File: src/rtl/expgob_stream_dec.sv
// Serial order-0 exp-Golomb bitstream decoder.
// One bit in per accepted beat, one 8-bit value out per codeword.
module expgob_stream_dec (
    input  logic       clk,
    input  logic       rst,
    input  logic       bit_i,
    input  logic       bit_vld_i,
    output logic       bit_rdy_o,
    output logic [7:0] dt_o,
    output logic [4:0] len_o,
    output logic       dt_vld_o,
    input  logic       dt_rdy_i,
    output logic       err_o
);

    typedef enum logic [1:0] {
        PREFIX,
        SUFFIX,
        OUT,
        ERR
    } state_t;

    state_t     state;
    logic [3:0] zcnt;
    logic [3:0] scnt;
    logic [8:0] acc;
    logic [8:0] acc_nxt;
    logic [7:0] dt_sfx;
    logic       take;

    assign take    = bit_vld_i & bit_rdy_o;
    assign acc_nxt = {acc[7:0], bit_i};
    // Low byte of acc-1 is all the output needs; acc never exceeds 256.
    assign dt_sfx  = acc_nxt[7:0] - 8'd1;

    always_ff @(posedge clk) begin
        if (rst) begin
            state     <= PREFIX;
            zcnt      <= 4'd0;
            scnt      <= 4'd0;
            acc       <= 9'd0;
            dt_o      <= 8'd0;
            len_o     <= 5'd0;
            dt_vld_o  <= 1'b0;
            bit_rdy_o <= 1'b1;
            err_o     <= 1'b0;
        end else begin
            unique case (state)
                PREFIX: begin
                    if (take) begin
                        if (!bit_i) begin
                            if (zcnt == 4'd8) begin
                                state     <= ERR;
                                err_o     <= 1'b1;
                                bit_rdy_o <= 1'b0;
                            end else begin
                                zcnt <= zcnt + 4'd1;
                            end
                        end else begin
                            acc  <= 9'd1;
                            scnt <= zcnt;
                            if (zcnt == 4'd0) begin
                                dt_o      <= 8'd0;
                                len_o     <= 5'd1;
                                dt_vld_o  <= 1'b1;
                                bit_rdy_o <= 1'b0;
                                state     <= OUT;
                            end else begin
                                state <= SUFFIX;
                            end
                        end
                    end
                end
                SUFFIX: begin
                    if (take) begin
                        acc  <= acc_nxt;
                        scnt <= scnt - 4'd1;
                        if (scnt == 4'd1) begin
                            dt_o      <= dt_sfx;
                            len_o     <= {zcnt, 1'b1};
                            dt_vld_o  <= 1'b1;
                            bit_rdy_o <= 1'b0;
                            state     <= OUT;
                        end
                    end
                end
                OUT: begin
                    if (dt_rdy_i) begin
                        dt_vld_o  <= 1'b0;
                        bit_rdy_o <= 1'b1;
                        zcnt      <= 4'd0;
                        state     <= PREFIX;
                    end
                end
                ERR: begin
                    bit_rdy_o <= 1'b0;
                    dt_vld_o  <= 1'b0;
                    err_o     <= 1'b1;
                end
            endcase
        end
    end

endmodule

File: config.mk
export PLATFORM = ihp-sg13g2
export DESIGN_NAME = expgob_stream_dec
export DESIGN_NICKNAME = d
export VERILOG_FILES = /design/src/rtl/expgob_stream_dec.sv
export SDC_FILE = /design/constraint.sdc
export NUM_CORES = 1
export LEC_CHECK = 0
export BUFFER_PORTS_ARGS = -buffer_cell sg13g2_buf_1
export CORE_MARGIN = 24
export CORE_UTILIZATION = 53
export CTS_CLUSTER_DIAMETER = 120
export DETAILED_ROUTE_END_ITERATION = 8
export PLACE_DENSITY = 0.83
export REMOVE_ABC_BUFFERS = 1
export SYNTH_ARGS = -nofsm -noshare
export SYNTH_HDL_FRONTEND = slang
export SYNTH_SLANG_ARGS = --single-unit
File: constraint.sdc
create_clock -name clk -period 1.07 [get_ports clk]
set_clock_uncertainty 0.1 [all_clocks]
set_input_delay 0.0535 -clock clk [delete_from_list [all_inputs] [get_ports clk]]
set_output_delay 0.0535 -clock clk [all_outputs]
set_load 0.005 [all_outputs]
File: ihp-sg13g2_excerpts/config.mk
# Excerpt of ihp-sg13g2/config.mk
# The design's config.mk overrides what is set with ?=.
export DONT_USE_CELLS += \
sg13g2_lgcp_1 \
sg13g2_sighold \
sg13g2_slgcp_1 \
sg13g2_dfrbp_2
export IO_PLACER_V ?= Metal2
export IO_PLACER_H ?= Metal3
export CORE_MARGIN ?= 17.5
export PLACE_DENSITY ?= 0.65
export MIN_ROUTING_LAYER    ?= Metal2
export MAX_ROUTING_LAYER    ?= Metal5
File: ihp-sg13g2_excerpts/tech.lef
# Excerpt of ihp-sg13g2/lef/sg13g2_tech.lef
LAYER Metal1
  TYPE ROUTING ;
  DIRECTION HORIZONTAL ;
  PITCH 0.42 ;
  WIDTH 0.16 ;
END Metal1
LAYER Metal2
  TYPE ROUTING ;
  DIRECTION VERTICAL ;
  PITCH 0.48 ;
  WIDTH 0.20 ;
END Metal2
LAYER Metal3
  TYPE ROUTING ;
  DIRECTION HORIZONTAL ;
  PITCH 0.42 ;
  WIDTH 0.20 ;
END Metal3
LAYER Metal4
  TYPE ROUTING ;
  DIRECTION VERTICAL ;
  PITCH 0.48 ;
  WIDTH 0.20 ;
END Metal4
LAYER Metal5
  TYPE ROUTING ;
  DIRECTION HORIZONTAL ;
  PITCH 0.42 ;
  WIDTH 0.20 ;
END Metal5
# Excerpt of ihp-sg13g2/lef/sg13g2_stdcell.lef
SITE CoreSite
  CLASS CORE ;
  SIZE 0.48 BY 3.78 ;
END CoreSite
File: ihp-sg13g2_excerpts/setRC.tcl
# Excerpt of ihp-sg13g2/setRC.tcl
# kohm/um and pF/um, for estimates until the routed wires are extracted.
set_layer_rc -layer Metal2 -resistance 2.53519E-03 -capacitance 1.69121E-04
set_layer_rc -layer Metal3 -resistance 1.54329E-03 -capacitance 1.82832E-04
set_layer_rc -layer Metal4 -resistance 6.31424E-04 -capacitance 1.66454E-04
set_layer_rc -layer Metal5 -resistance 6.84051E-04 -capacitance 8.57431E-05
set_wire_rc -signal -resistance 2.07259E-03 -capacitance 1.73072E-04
set_wire_rc -clock -resistance 2.48603E-03 -capacitance 1.44812E-04
File: ihp-sg13g2_excerpts/cells.lib
/* Parts of the Liberty data used for synthesis and timing (excerpt, values as in the source). It
   holds, for a selection of cell families, the type with the most total area after synthesis of run
   1. Some cells of the worst setup path after layout of run 1 are included. Some of that path's
   arcs have their delay table, with only the index points near the path's slews and loads.
   Everything else is left out. */
/* ihp-sg13g2/lib/sg13g2_stdcell_typ_1p20V_25C.lib */
library (sg13g2_stdcell_typ_1p20V_25C) {
  delay_model : table_lookup;
  capacitive_load_unit (1,pf);
  leakage_power_unit : "1pW";
  time_unit : "1ns";
  voltage_unit : "1V";
  input_threshold_pct_fall : 50;
  input_threshold_pct_rise : 50;
  nom_temperature : 25;
  nom_voltage : 1.2;
  output_threshold_pct_fall : 50;
  output_threshold_pct_rise : 50;
  slew_lower_threshold_pct_fall : 20;
  slew_lower_threshold_pct_rise : 20;
  slew_upper_threshold_pct_fall : 80;
  slew_upper_threshold_pct_rise : 80;
  operating_conditions (sg13g2_stdcell_typ_1p20V_25C) {
    process : 1;
    temperature : 25;
    voltage : 1.2;
  }
  lu_table_template (TIMING_DELAY_7x7ds1) {
    variable_1 : input_net_transition;
    variable_2 : total_output_net_capacitance;
  }
  cell (sg13g2_a21oi_1) {
    area : 9.072;
    cell_leakage_power : 114.477;
    pin (Y) {
      direction : "output";
      function : "!((A1*A2)+B1)";
      timing () {
        related_pin : "A2";
        timing_sense : negative_unate;
        timing_type : combinational;
        cell_rise (TIMING_DELAY_7x7ds1) {
          index_1 ("0.0186, 0.0966, 0.174");
          index_2 ("0.001, 0.0234");
          values ( \
            "0.0549455, 0.186451", \
            "0.0831245, 0.219637", \
            "0.100136, 0.247476" \
          );
        }
      }
    }
    pin (A1) {
      direction : "input";
      capacitance : 0.00301392;
      rise_capacitance : 0.00298592;
      fall_capacitance : 0.00304192;
    }
    pin (A2) {
      direction : "input";
      capacitance : 0.00304949;
      rise_capacitance : 0.00309582;
      fall_capacitance : 0.00300316;
    }
    pin (B1) {
      direction : "input";
      capacitance : 0.00287829;
      rise_capacitance : 0.0029488;
      fall_capacitance : 0.00280779;
    }
  }
  cell (sg13g2_buf_4) {
    area : 14.5152;
    pin (X) {
      direction : "output";
      function : "A";
      timing () {
        related_pin : "A";
        timing_sense : positive_unate;
        timing_type : combinational;
        cell_rise (TIMING_DELAY_7x7ds1) {
          index_1 ("0.0186, 0.0966");
          index_2 ("0.001, 0.0936");
          values ( \
            "0.0708627, 0.146472", \
            "0.112562, 0.189354" \
          );
        }
      }
    }
    pin (A) {
      direction : "input";
      capacitance : 0.00370215;
      rise_capacitance : 0.0038592;
      fall_capacitance : 0.00354511;
    }
  }
  cell (sg13g2_buf_8) {
    area : 23.5872;
    pin (X) {
      direction : "output";
      function : "A";
      timing () {
        related_pin : "A";
        timing_sense : positive_unate;
        timing_type : combinational;
        cell_rise (TIMING_DELAY_7x7ds1) {
          index_1 ("0.0186, 0.0966");
          index_2 ("0.001, 0.1872, 0.312");
          values ( \
            "0.0558704, 0.128711, 0.172578", \
            "0.0936785, 0.167695, 0.211413" \
          );
        }
      }
    }
    pin (A) {
      direction : "input";
      capacitance : 0.00856578;
      rise_capacitance : 0.00870885;
      fall_capacitance : 0.00842272;
    }
  }
  cell (sg13g2_dfrbpq_1) {
    area : 48.9888;
    cell_leakage_power : 510.516;
    pin (Q) {
      direction : "output";
      function : "IQ";
    }
    pin (CLK) {
      direction : "input";
      capacitance : 0.00276968;
      rise_capacitance : 0.00296935;
      fall_capacitance : 0.00253673;
    }
    pin (D) {
      direction : "input";
      capacitance : 0.00141962;
      rise_capacitance : 0.00140953;
      fall_capacitance : 0.00142972;
    }
    pin (RESET_B) {
      direction : "input";
      capacitance : 0.00508666;
      rise_capacitance : 0.00509659;
      fall_capacitance : 0.00507838;
    }
    ff (IQ,IQN) {
      clear : "RESET_B'";
      clocked_on : "CLK";
      next_state : "D";
    }
  }
  cell (sg13g2_dfrbpq_2) {
    area : 50.8032;
    pin (Q) {
      direction : "output";
      function : "IQ";
      timing () {
        related_pin : "CLK";
        timing_sense : non_unate;
        timing_type : rising_edge;
        cell_fall (TIMING_DELAY_7x7ds1) {
          index_1 ("0.0186, 0.0966");
          index_2 ("0.001, 0.0468");
          values ( \
            "0.166796, 0.229169", \
            "0.204373, 0.266674" \
          );
        }
      }
    }
    pin (CLK) {
      direction : "input";
      capacitance : 0.00277906;
      rise_capacitance : 0.00297907;
      fall_capacitance : 0.00254571;
    }
    pin (D) {
      direction : "input";
      capacitance : 0.00142328;
      rise_capacitance : 0.00141333;
      fall_capacitance : 0.00143324;
    }
    pin (RESET_B) {
      direction : "input";
      capacitance : 0.00513072;
      rise_capacitance : 0.00514108;
      fall_capacitance : 0.00512209;
    }
    ff (IQ,IQN) {
      clear : "RESET_B'";
      clocked_on : "CLK";
      next_state : "D";
    }
  }
  cell (sg13g2_nand2_1) {
    area : 7.2576;
    cell_leakage_power : 81.2456;
    pin (Y) {
      direction : "output";
      function : "!(A*B)";
      timing () {
        related_pin : "B";
        timing_sense : negative_unate;
        timing_type : combinational;
        cell_fall (TIMING_DELAY_7x7ds1) {
          index_1 ("0.0186, 0.0966");
          index_2 ("0.001, 0.0234");
          values ( \
            "0.0350609, 0.128175", \
            "0.0596944, 0.16506" \
          );
        }
      }
    }
    pin (A) {
      direction : "input";
      capacitance : 0.00288593;
      rise_capacitance : 0.00292764;
      fall_capacitance : 0.00284422;
    }
    pin (B) {
      direction : "input";
      capacitance : 0.00297812;
      rise_capacitance : 0.00309603;
      fall_capacitance : 0.0028602;
    }
  }
  cell (sg13g2_nor2_1) {
    area : 7.2576;
    cell_leakage_power : 82.9235;
    pin (Y) {
      direction : "output";
      function : "!(A+B)";
      timing () {
        related_pin : "A";
        timing_sense : negative_unate;
        timing_type : combinational;
        cell_rise (TIMING_DELAY_7x7ds1) {
          index_1 ("0.0186, 0.0966");
          index_2 ("0.001, 0.0234, 0.039");
          values ( \
            "0.0419479, 0.172917, 0.262696", \
            "0.0656106, 0.20404, 0.294121" \
          );
        }
      }
    }
    pin (A) {
      direction : "input";
      capacitance : 0.00304068;
      rise_capacitance : 0.00301218;
      fall_capacitance : 0.00306918;
    }
    pin (B) {
      direction : "input";
      capacitance : 0.00291906;
      rise_capacitance : 0.00299277;
      fall_capacitance : 0.00284534;
    }
  }
  cell (sg13g2_o21ai_1) {
    area : 9.072;
    cell_leakage_power : 126.64;
    pin (Y) {
      direction : "output";
      function : "!((A1+A2)*B1)";
    }
    pin (A1) {
      direction : "input";
      capacitance : 0.00337155;
      rise_capacitance : 0.00346418;
      fall_capacitance : 0.00327892;
    }
    pin (A2) {
      direction : "input";
      capacitance : 0.0033406;
      rise_capacitance : 0.00352754;
      fall_capacitance : 0.00315366;
    }
    pin (B1) {
      direction : "input";
      capacitance : 0.00320963;
      rise_capacitance : 0.00329962;
      fall_capacitance : 0.00311964;
    }
  }
  cell (sg13g2_or2_1) {
    area : 9.072;
    pin (X) {
      direction : "output";
      function : "(A+B)";
      timing () {
        related_pin : "A";
        timing_sense : positive_unate;
        timing_type : combinational;
        cell_rise (TIMING_DELAY_7x7ds1) {
          index_1 ("0.0966, 0.174");
          index_2 ("0.001, 0.0234, 0.039");
          values ( \
            "0.0935304, 0.160028, 0.203514", \
            "0.117497, 0.184864, 0.228309" \
          );
        }
      }
    }
    pin (A) {
      direction : "input";
      capacitance : 0.00246875;
      rise_capacitance : 0.0024593;
      fall_capacitance : 0.00247819;
    }
    pin (B) {
      direction : "input";
      capacitance : 0.00229712;
      rise_capacitance : 0.00234896;
      fall_capacitance : 0.00224527;
    }
  }
}
* Use of the excerpt's cells after synthesis of run 1
Instances and area:
- dfrbpq_1 | count 33, total area 1616.6 µm²
- nand2_1 | count 36, total area 261.3 µm²
- o21ai_1 | count 28, total area 254.0 µm²
- a21oi_1 | count 26, total area 235.9 µm²
- nor2_1 | count 10, total area 72.6 µm²
- buf_4 | count 2, total area 29.0 µm²
- buf_8 | count 1, total area 23.6 µm²
- or2_1 | count 2, total area 18.1 µm²
- types not in the excerpt (23) | count 92, total area 927.1 µm²
- total | count 230, total area 3438.2 µm²

* Slew, load and delay along the final worst setup path of run 1
Extracted parasitics: loads include the wires, and delays are computed at the effective capacitance, not at the whole load.
Launch: kind register -> register, launch clock arrival 0.2231 ns
Arcs:
- dfrbpq_2 | arc CLK->Q, transitions rise->fall, input wire delay 0.0000 ns, input transition 0.0405 ns, fanout 7, output load 0.0251 pF, arc delay 0.2101 ns
- nor2_1 | arc A->Y, transitions fall->rise, input wire delay 0.0002 ns, input transition 0.0510 ns, fanout 2, output load 0.0102 pF, arc delay 0.1065 ns
- or2_1 | arc A->X, transitions rise->rise, input wire delay 0.0002 ns, input transition 0.1157 ns, fanout 2, output load 0.0214 pF, arc delay 0.1599 ns
- buf_8 | arc A->X, transitions rise->rise, input wire delay 0.0002 ns, input transition 0.0947 ns, fanout 6, output load 0.0303 pF, arc delay 0.1042 ns
- buf_4 | arc A->X, transitions rise->rise, input wire delay 0.0007 ns, input transition 0.0311 ns, fanout 6, output load 0.0261 pF, arc delay 0.0980 ns
- nand2_1 | arc B->Y, transitions rise->fall, input wire delay 0.0002 ns, input transition 0.0419 ns, fanout 1, output load 0.0072 pF, arc delay 0.0694 ns
- a21oi_1 | arc A2->Y, transitions fall->rise, input wire delay 0.0001 ns, input transition 0.0574 ns, fanout 1, output load 0.0069 pF, arc delay 0.1043 ns
At the end point: data arrival time 1.0773 ns, data required time 1.0572 ns, slack -0.0201 ns

==> results of run 1 <==
==> report_power, final <==
group	total [mW]	internal, mW	switching (mW)
registers	1.76	1.73	0.0232
clock network	0.620	0.327	0.293
logic	0.505	0.241	0.264
total	2.88	2.30	0.580
==> area by class of cell <==
type,instances,area [um2],area share
Sequential cell,33,1631,0.3634
Timing Repair Buffer,70,687.7,0.1532
Multi-Input combinational cell,170,1691,0.3767
Clock buffer,9,130.6,0.02910
Clock inverter,7,38.10,0.008488
Inverter,13,70.76,0.01576
Tie cell,33,239.5,0.05335
==> stage by stage <==
stage / total power, mW / setup TNS [ns]
2_1_floorplan: 1.994 / -2.157
3_3_place_gp: 2.174 / -0.02957
3_5_place_dp: 2.178 / -0.07382
4_1_cts: 2.805 / -0.008762
5_1_grt: 2.994 / -0.5244
6_report: 2.880 / -0.03238
==> cells in the final DEF (no fill, tap or decap), drive strengths merged <==
master   n
dfrbpq  33
nor3     7
nand3   10
mux2     3
or3      3
o21ai   28
buf     79
nor4     5
or4      1
a22oi    2
or2      2
xnor2    2
a21o     6
and3     1
nand3b   4
nand2   36
nor2b    6
nor2    11
a221oi   3
nand4    2
inv     20
a21oi   27
nand2b   7
tiehi   33
and2     4
==> critical path: stages (launching register included) <==
cell and delay [ns]:
dfrbpq_2 0.21, nor2_1 0.11, or2_1 0.16, buf_8 0.10
buf_4 0.10, nand2_1 0.07, a21oi_1 0.10
==> per-layer routing <==
metal	wire, um	up-vias	GRT usage
Metal1	-	991	-
Metal4	310	0	0.0008596
Metal2	3713	845	0.1493
Metal5	0	-	0
Metal3	2821	63	0.08790
==> path summary, 6_finish.rpt <==
path	startpoint	cells after the start	to	slack, ns
worst max-delay path	state[0]$_SDFFE_PP0P_	6	acc[2]$_SDFFE_PP0P_	-0.02
worst min-delay path	rst	3	err_o$_SDFFE_PP0P_	0.04
worst max register to register	state[0]$_SDFFE_PP0P_	6	acc[2]$_SDFFE_PP0P_	-0.02
worst min register to register	dt_o[2]$_SDFFE_PP0P_	2	dt_o[2]$_SDFFE_PP0P_	0.19
==> timing repair <==
action,4_1_cts,5_1_grt
endpoints found under the setup margin,8,30
setup buffers,0,6
resized for setup,6,28
pin swaps,1,24
==> flip-flops by register name, summed over array words and instances, names as in the netlist <==
register / cells
len_o: 5
state: 2
scnt: 4
err_o: 1
dt_vld_o: 1
acc: 7
bit_rdy_o: 1
zcnt: 4
dt_o: 8
==> cell families (layout without fill, tap and decap cells) <==
family,count (synthesis),after routing,share of synthesized area
AOI/OAI and AO/OA,66,66,0.1878
xor gates and xnor gates,2,2,0.008443
buffers and inverters,26,99,0.05805
DFF,33,33,0.4702
muxes,3,3,0.01583
other,1,33,0.002111
and+or+nand+nor,99,99,0.2575
==> flow_metrics.py, run 1 <==
metrics = {
    "floorplan": {
        "row_count": 20,
        "die_x_um": 128.5,
        "die-height_um": 128.5,
        "io_pins": 21,
        "num_tap_cells": 0,
        "core_area_um2": 6060,
        "start_util": 0.5674,
        "dieArea_um2": 16520,
    },
    "setup_path": {
        "worstSetupEndpointType": "flip-flop",
        "cp.required_ns": 1.06,
        "worstSetupPathType": "reg -> reg",
        "cp_max_fo": 7,
        "start_kind": "flip-flop",
        "arrival_ns": 1.08,
    },
    "finish": {
        "fin_cells": 335,
        "area_growth_pct": 30.55,
        "drive_above_1_share": 0.1612,
        "nets": 335,
        "num_antenna_cells": 0,
        "fin_area_um2": 4489,
        "final.fill_count": 279,
        "utilization": 0.7407,
    },
    "timing": {
        "worst_slack_ns": -0.02006,
        "period_share": 1.019,
        "slew_headroom": 0.9190,
        "holdWs_ns": 0.04495,
        "rsz0062_at_grt": "true",
        "hold_violations": 0,
        "drv_fanout": 0,
        "worst_slew_pin_slew_ns": 0.2032,
        "max_freq_mhz": 917.4,
        "final_max_slew_viol_count": 0,
        "min_period_ns": 1.090,
        "setup_viol": 2,
    },
    "clocking": {
        "cts_made_buffers": 9,
        "cts_max_path_buffers": 2,
        "clk_pin_slew_ns": 0.04,
        "cts_tree": "built",
        "htree_levels": 3,
        "worstSkewPairLatency_ns": 0.22,
        "cts_hold_buffers": 0,
        "cts-root-buf": "buf_4",
        "cts.sinks": 33,
    },
    "global_routing": {
        "grt_pass1_wl_um": 10650,
        "grt_max_degree": 9,
        "grt.total_usage": 0.05768,
        "grt_pass1_vias": 1913,
        "antenna_found_initial": 0,
        "grt_overflow": 0,
    },
    "pwr": {
        "pwr_density_cell_nw_per_um2": 641.6,
        "irDropWorstVdd_uv": 6358,
        "p_leak_nw": 124.7,
    },
    "status": {
        "status": "finished with violations",
        "violations": "setup timing",
    },
    "worst_hold_path": {
        "hp-class": "in -> reg",
    },
    "yosys": {
        "synthDistinctLibCells": 31,
        "netlist_instances": 230,
        "yosysSeqAreaShare": 0.4702,
        "synth.most_common_cell": "nand2_1",
        "ys_top_cells_by_count": "nand2_1, dfrbpq_1, o21ai_1",
        "ys_seq_elements": 33,
        "yosysWarnings": 1,
        "synth_flop_cell": "dfrbpq_1",
        "postSynthAreaPerCell_um2": 14.95,
        "netlist_area_um2": 3438,
        "synth.area.top_cells": "dfrbpq_1, nand2_1, o21ai_1",
        "synth_top_area_cell": "dfrbpq_1",
        "yosysTopAreaCellShare": 0.4702,
    },
    "placed_design": {
        "placed_area_um2": 4091,
        "gp_congestion": 0.4548,
        "port_buffers": 20,
        "dp_hpwl_um": 5032,
        "post-place-cells": 313,
        "dp_slack_ns": -0.04913,
    },
    "drt": {
        "ant_nets": 0,
        "drc": 0,
        "wirelength_um": 6845,
        "wire_per_inst_um": 20.43,
        "vias_per_cell": 5.669,
        "num_vias": 1899,
        "dr.pass1.iters": 4,
        "first_iter_violations": 151,
    },
    "run": {
        "cap_viol_max_count": 0,
    },
}
Note: power is estimated with default switching activity, not from simulation.
==> run 2, diff against run 1 <==
- SKIP_LAST_GASP: default -> 1
==> flow_metrics.py, run 2 (same netlist as run 1, synthesis figures left out) <==
metrics = {
    "timing": {
        "hold_violations": 0,
        "slew_headroom": 0.9189,
        "rsz0062_at_grt": "true",
        "drv_fanout": 0,
        "final_max_slew_viol_count": 0,
        "period_share": 1.014,
        "min_period_ns": 1.085,
        "setup_viol": 1,
        "worst_slack_ns": -0.01524,
        "worst_slew_pin_slew_ns": 0.2032,
        "max_freq_mhz": 921.5,
    },
    "finish": {
        "fin_cells": 335,
        "nets": 335,
        "utilization": 0.7371,
        "num_antenna_cells": 0,
        "final_common_cell": "buf_1",
        "regMostFlops": "dt_o",
        "drive_above_1_share": 0.1552,
        "final_cell_mix": "buf_1, nand2_1, tiehi",
        "top_regs": "dt_o: 8 flops, acc: 7 flops, len_o: 5 flops",
        "area_growth_pct": 29.92,
        "final.fill_count": 281,
        "largest_register_ffs": 8,
    },
    "setup_path": {
        "worstSetupEndpointType": "flip-flop",
        "rr_startpoint": "state[0]$_SDFFE_PP0P_",
        "start_kind": "flip-flop",
        "r2r_cells": 6,
        "worstSetupPathType": "reg -> reg",
        "cp_max_fo": 7,
        "arrival_ns": 1.07,
        "crit_chain": "nor2_1 > or2_1 > buf_8 > buf_4 > nand2_1 > a21oi_1",
        "reg2reg_setup_slack_ns": -0.02,
        "cpMaxStageDelayCell": "dfrbpq_2",
        "cp.required_ns": 1.06,
        "slowest_delay_ns": 0.21,
        "rr_endpoint": "acc[2]$_SDFFE_PP0P_",
    },
    "status": {
        "status": "finished with violations",
        "violations": "setup timing",
    },
    "clocking": {
        "worstSkewPairLatency_ns": 0.22,
        "cts.sinks": 33,
        "cts_max_path_buffers": 2,
        "cts_tree": "built",
        "htree_levels": 3,
        "clk_pin_slew_ns": 0.04,
        "cts-root-buf": "buf_4",
        "cts_made_buffers": 9,
    },
    "global_routing": {
        "grt.total_usage": 0.05768,
        "grt_pass1_wl_um": 10650,
        "grt_max_degree": 9,
        "grt_overflow": 0,
        "antenna_found_initial": 0,
        "grt_pass1_vias": 1913,
    },
    "run": {
        "cap_viol_max_count": 0,
    },
    "drt": {
        "drt-metal2-wl_um": 3600,
        "wirelength_um": 6726,
        "first_iter_violations": 161,
        "dr.pass1.iters": 4,
        "drc": 0,
        "num_vias": 1891,
        "vias_per_cell": 5.645,
        "wire_per_inst_um": 20.08,
        "ant_nets": 0,
        "metal4WireLength_um": 347,
        "wl_metal3_um": 2777,
    },
    "worst_hold_path": {
        "min_from": "rst",
        "holdPathEnd": "err_o$_SDFFE_PP0P_",
        "hp-class": "in -> reg",
        "hold_depth": 3,
    },
    "placed_design": {
        "dp_slack_ns": -0.04913,
        "post-place-cells": 313,
        "port_buffers": 20,
        "dp_hpwl_um": 5032,
        "gp_congestion": 0.4548,
    },
    "pwr": {
        "pwr_density_cell_nw_per_um2": 643.9,
        "irDropWorstVdd_uv": 6331,
        "p_leak_nw": 125.3,
    },
    "floorplan": {
        "die_x_um": 128.5,
        "dieArea_um2": 16520,
        "io_pins": 21,
        "num_tap_cells": 0,
        "core_area_um2": 6060,
        "start_util": 0.5674,
        "row_count": 20,
        "die-height_um": 128.5,
    },
}
[run 2: cell count changes in the layout (fill, tap and decap cells not counted)]
cell,before,now
buf_4,11,13
buf_8,9,7
dfrbpq_1,25,27
dfrbpq_2,8,6
[run 2: through the flow]
step | area, um2 | total power [mW] | setup TNS [ns] | hold slack [ns]
6_report | 4467 | 2.876 | -0.01524 | 0.04330
3_3_place_gp | 4091 | 2.174 | -0.02957 | 0.1738
3_5_place_dp | 4091 | 2.178 | -0.07382 | 0.1849
2_1_floorplan | 3542 | 1.994 | -2.157 | 0.006217
4_1_cts | 4300 | 2.805 | -0.008762 | 0.01392
5_1_grt | 4467 | 2.993 | -0.5231 | 0.04174
[run 2: routing by layer]
metal	share of wire	track usage	up-vias
Metal1	-	-	991
Metal2	0.54	0.1493	835
Metal3	0.41	0.08790	65
Metal4	0.052	0.0008596	0
Metal5	0	0	-
[run 2: repair_timing]
item                       CTS  global route
pin swaps                    1            24
hold buffers                 0             0
gates resized for setup      6            24
setup buffers                0             6
setup endpoints to repair    8            30
[run 2: worst max-delay path, delay by kind of cell (launching register included)]
family                 cells  cell delay (ns)
and+or+nand+nor            3             0.34
DFF                        1             0.21
buffers and inverters      2             0.20
AOI/OAI and AO/OA          1             0.10
[run 2: area by class of cell]
cell class	count	area [um2]	area share
Sequential cell	33	1628	0.3643
Timing Repair Buffer	70	669.5	0.1499
Clock inverter	7	38.10	0.008530
Clock buffer	9	130.6	0.02924
Tie cell	33	239.5	0.05361
Inverter	13	70.76	0.01584
Multi-Input combinational cell	170	1691	0.3786
[run 2: power breakdown]
group          switching, mW  internal [mW]
logic                  0.263          0.238
clock network          0.294          0.327
registers             0.0225           1.73
total                  0.579           2.30
[run 2: worst max path at each step]
stage,slack [ns],endpoint,from
global placement,-0.02,zcnt[3]$_SDFFE_PP0P_,zcnt[0]$_SDFFE_PP0P_
finish,-0.02,acc[2]$_SDFFE_PP0P_,state[0]$_SDFFE_PP0P_
CTS,-0.009,zcnt[2]$_SDFFE_PP0P_,zcnt[0]$_SDFFE_PP0P_
global route,-0.11,scnt[0]$_SDFFE_PP0P_,state[1]$_SDFFE_PP0P_
detailed placement,-0.05,zcnt[2]$_SDFFE_PP0P_,zcnt[0]$_SDFFE_PP0P_
floorplan,-0.15,dt_o[0]$_SDFFE_PP0P_,state[1]$_SDFFE_PP0P_
==> run 3, diff against run 2 <==
- PLACE_DENSITY: 0.83 -> 0.78
==> flow_metrics.py, run 3 (same netlist as run 1, synthesis figures left out) <==
metrics = {
    "status": {
        "status": "finished with violations",
        "violations": "setup timing",
    },
    "drt": {
        "num_vias": 1906,
        "metal4WireLength_um": 448,
        "drt-metal2-wl_um": 3727,
        "wl_metal3_um": 2773,
        "drc": 0,
        "first_iter_violations": 154,
        "vias_per_cell": 5.639,
        "wire_per_inst_um": 20.61,
        "dr.pass1.iters": 4,
        "wirelength_um": 6965,
        "ant_nets": 0,
    },
    "global_routing": {
        "grt_overflow": 0,
        "antenna_found_initial": 0,
        "grt.total_usage": 0.05968,
        "grt_max_degree": 9,
        "grt_pass1_wl_um": 10860,
        "grt_pass1_vias": 1816,
    },
    "placed_design": {
        "post-place-cells": 315,
        "gp_congestion": 0.4553,
        "dp_hpwl_um": 5296,
        "port_buffers": 20,
        "dp_slack_ns": -0.04190,
    },
    "finish": {
        "final_cell_mix": "buf_1, nand2_1, tiehi",
        "area_growth_pct": 30.29,
        "final.fill_count": 287,
        "regMostFlops": "dt_o",
        "largest_register_ffs": 8,
        "top_regs": "dt_o: 8 flops, acc: 7 flops, len_o: 5 flops",
        "final_common_cell": "buf_1",
        "drive_above_1_share": 0.1391,
        "fin_cells": 338,
        "num_antenna_cells": 0,
        "nets": 338,
    },
    "timing": {
        "final_max_slew_viol_count": 0,
        "rsz0062_at_grt": "true",
        "min_period_ns": 1.078,
        "period_share": 1.008,
        "worst_slack_ns": -0.008198,
        "worst_slew_pin_slew_ns": 0.2239,
        "slew_headroom": 0.9107,
        "setup_viol": 1,
        "max_freq_mhz": 927.5,
        "hold_violations": 0,
        "tns_ns": -0.008198,
        "drv_fanout": 0,
    },
    "setup_path": {
        "worstSetupPathType": "reg -> reg",
        "cp_max_fo": 5,
        "path_delay_family": "simple AND/OR/NAND/NOR gates",
        "start_kind": "flip-flop",
        "arrival_ns": 1.07,
        "rr_endpoint": "state[0]$_SDFFE_PP0P_",
        "cp_num_buf_inv": 1,
        "cp.required_ns": 1.06,
        "worstSetupEndpointType": "flip-flop",
        "slowest_delay_ns": 0.19,
        "cpMaxStageDelayCell": "dfrbpq_1",
        "r2r_cells": 5,
        "rr_startpoint": "zcnt[2]$_SDFFE_PP0P_",
        "reg2reg_setup_slack_ns": -0.008,
        "crit_chain": "buf_2 > or3_1 > mux2_1 > nand3_1 > a21oi_1",
    },
    "floorplan": {
        "die_x_um": 128.5,
        "num_tap_cells": 0,
        "start_util": 0.5674,
        "io_pins": 21,
        "core_area_um2": 6060,
        "die-height_um": 128.5,
        "dieArea_um2": 16520,
        "row_count": 20,
    },
    "clocking": {
        "cts.sinks": 33,
        "clk_pin_slew_ns": 0.04,
        "cts_hold_buffers": 0,
        "cts_made_buffers": 9,
        "cts-root-buf": "buf_4",
        "cts_max_path_buffers": 2,
        "cts_tree": "built",
        "htree_levels": 3,
        "worstSkewPairLatency_ns": 0.22,
    },
    "worst_hold_path": {
        "hold_depth": 3,
        "hp-class": "in -> reg",
        "holdPathEnd": "scnt[1]$_SDFFE_PP0P_",
        "min_from": "rst",
    },
    "pwr": {
        "pwr_density_cell_nw_per_um2": 637.8,
        "irDropWorstVdd_uv": 4899,
        "p_leak_nw": 122.6,
    },
    "run": {
        "cap_viol_max_count": 0,
    },
}
==> run 3: worst min-delay path, delay by kind of cell <==
| family | cells | cell delay, ns |
|---|---|---|
| AOI/OAI and AO/OA | 1 | 0.05 |
| buffers and inverters | 2 | 0.22 |
==> run 3: cell type report <==
type | instances | area [um2] | area share
Timing Repair Buffer | 73 | 713.1 | 0.1592
Clock inverter | 7 | 38.10 | 0.008505
Tie cell | 33 | 239.5 | 0.05346
Clock buffer | 9 | 130.6 | 0.02916
Multi-Input combinational cell | 170 | 1662 | 0.3710
Inverter | 13 | 70.76 | 0.01580
Sequential cell | 33 | 1626 | 0.3629
==> run 3: power by group <==
part | internal (mW) | switching (mW)
clock | 0.327 | 0.301
sequential | 1.73 | 0.0205
combinational | 0.216 | 0.263
total | 2.27 | 0.585
==> run 3: through the flow <==
stage | area, um2 | utilization | total power [mW] | hold WS [ns]
3_3_place_gp | 4130 | 0.6814 | 2.181 | 0.1748
2_1_floorplan | 3542 | - | 1.994 | 0.006217
5_1_grt | 4480 | 0.7392 | 2.971 | 0.03324
3_5_place_dp | 4130 | 0.6814 | 2.194 | 0.1862
4_1_cts | 4313 | 0.7117 | 2.832 | 0.01948
6_report | 4480 | 0.7392 | 2.857 | 0.03234
==> run 3: timing repair <==
action,in CTS,in global routing
setup buffers,0,7
pin swaps,5,26
endpoints found under the setup margin,15,31
resized for setup,6,17
==> run 3: metal layers <==
layer / track usage / vias up / part of all wire
Metal2: 0.1579 / 813 / 0.54
Metal3: 0.08790 / 91 / 0.40
Metal4: 0.001433 / 2 / 0.064
Metal1: - / 1000 / -
Metal5: 0 / - / 0.0022
==> run 3: worst max path at each step <==
stage                          start                      to  slack (ns)  cells after the start
5_1_grt         zcnt[2]$_SDFFE_PP0P_   state[0]$_SDFFE_PP0P_       -0.04                      5
3_3_place_gp    zcnt[3]$_SDFFE_PP0P_  bit_rdy_o$_SDFFE_PP1P_       -0.01                      6
2_1_floorplan  state[1]$_SDFFE_PP0P_    dt_o[0]$_SDFFE_PP0P_       -0.15                      4
6_report        zcnt[2]$_SDFFE_PP0P_   state[0]$_SDFFE_PP0P_      -0.008                      5
4_1_cts         zcnt[3]$_SDFFE_PP0P_  bit_rdy_o$_SDFFE_PP1P_     -0.0007                      6
3_5_place_dp    zcnt[3]$_SDFFE_PP0P_  bit_rdy_o$_SDFFE_PP1P_       -0.04                      6
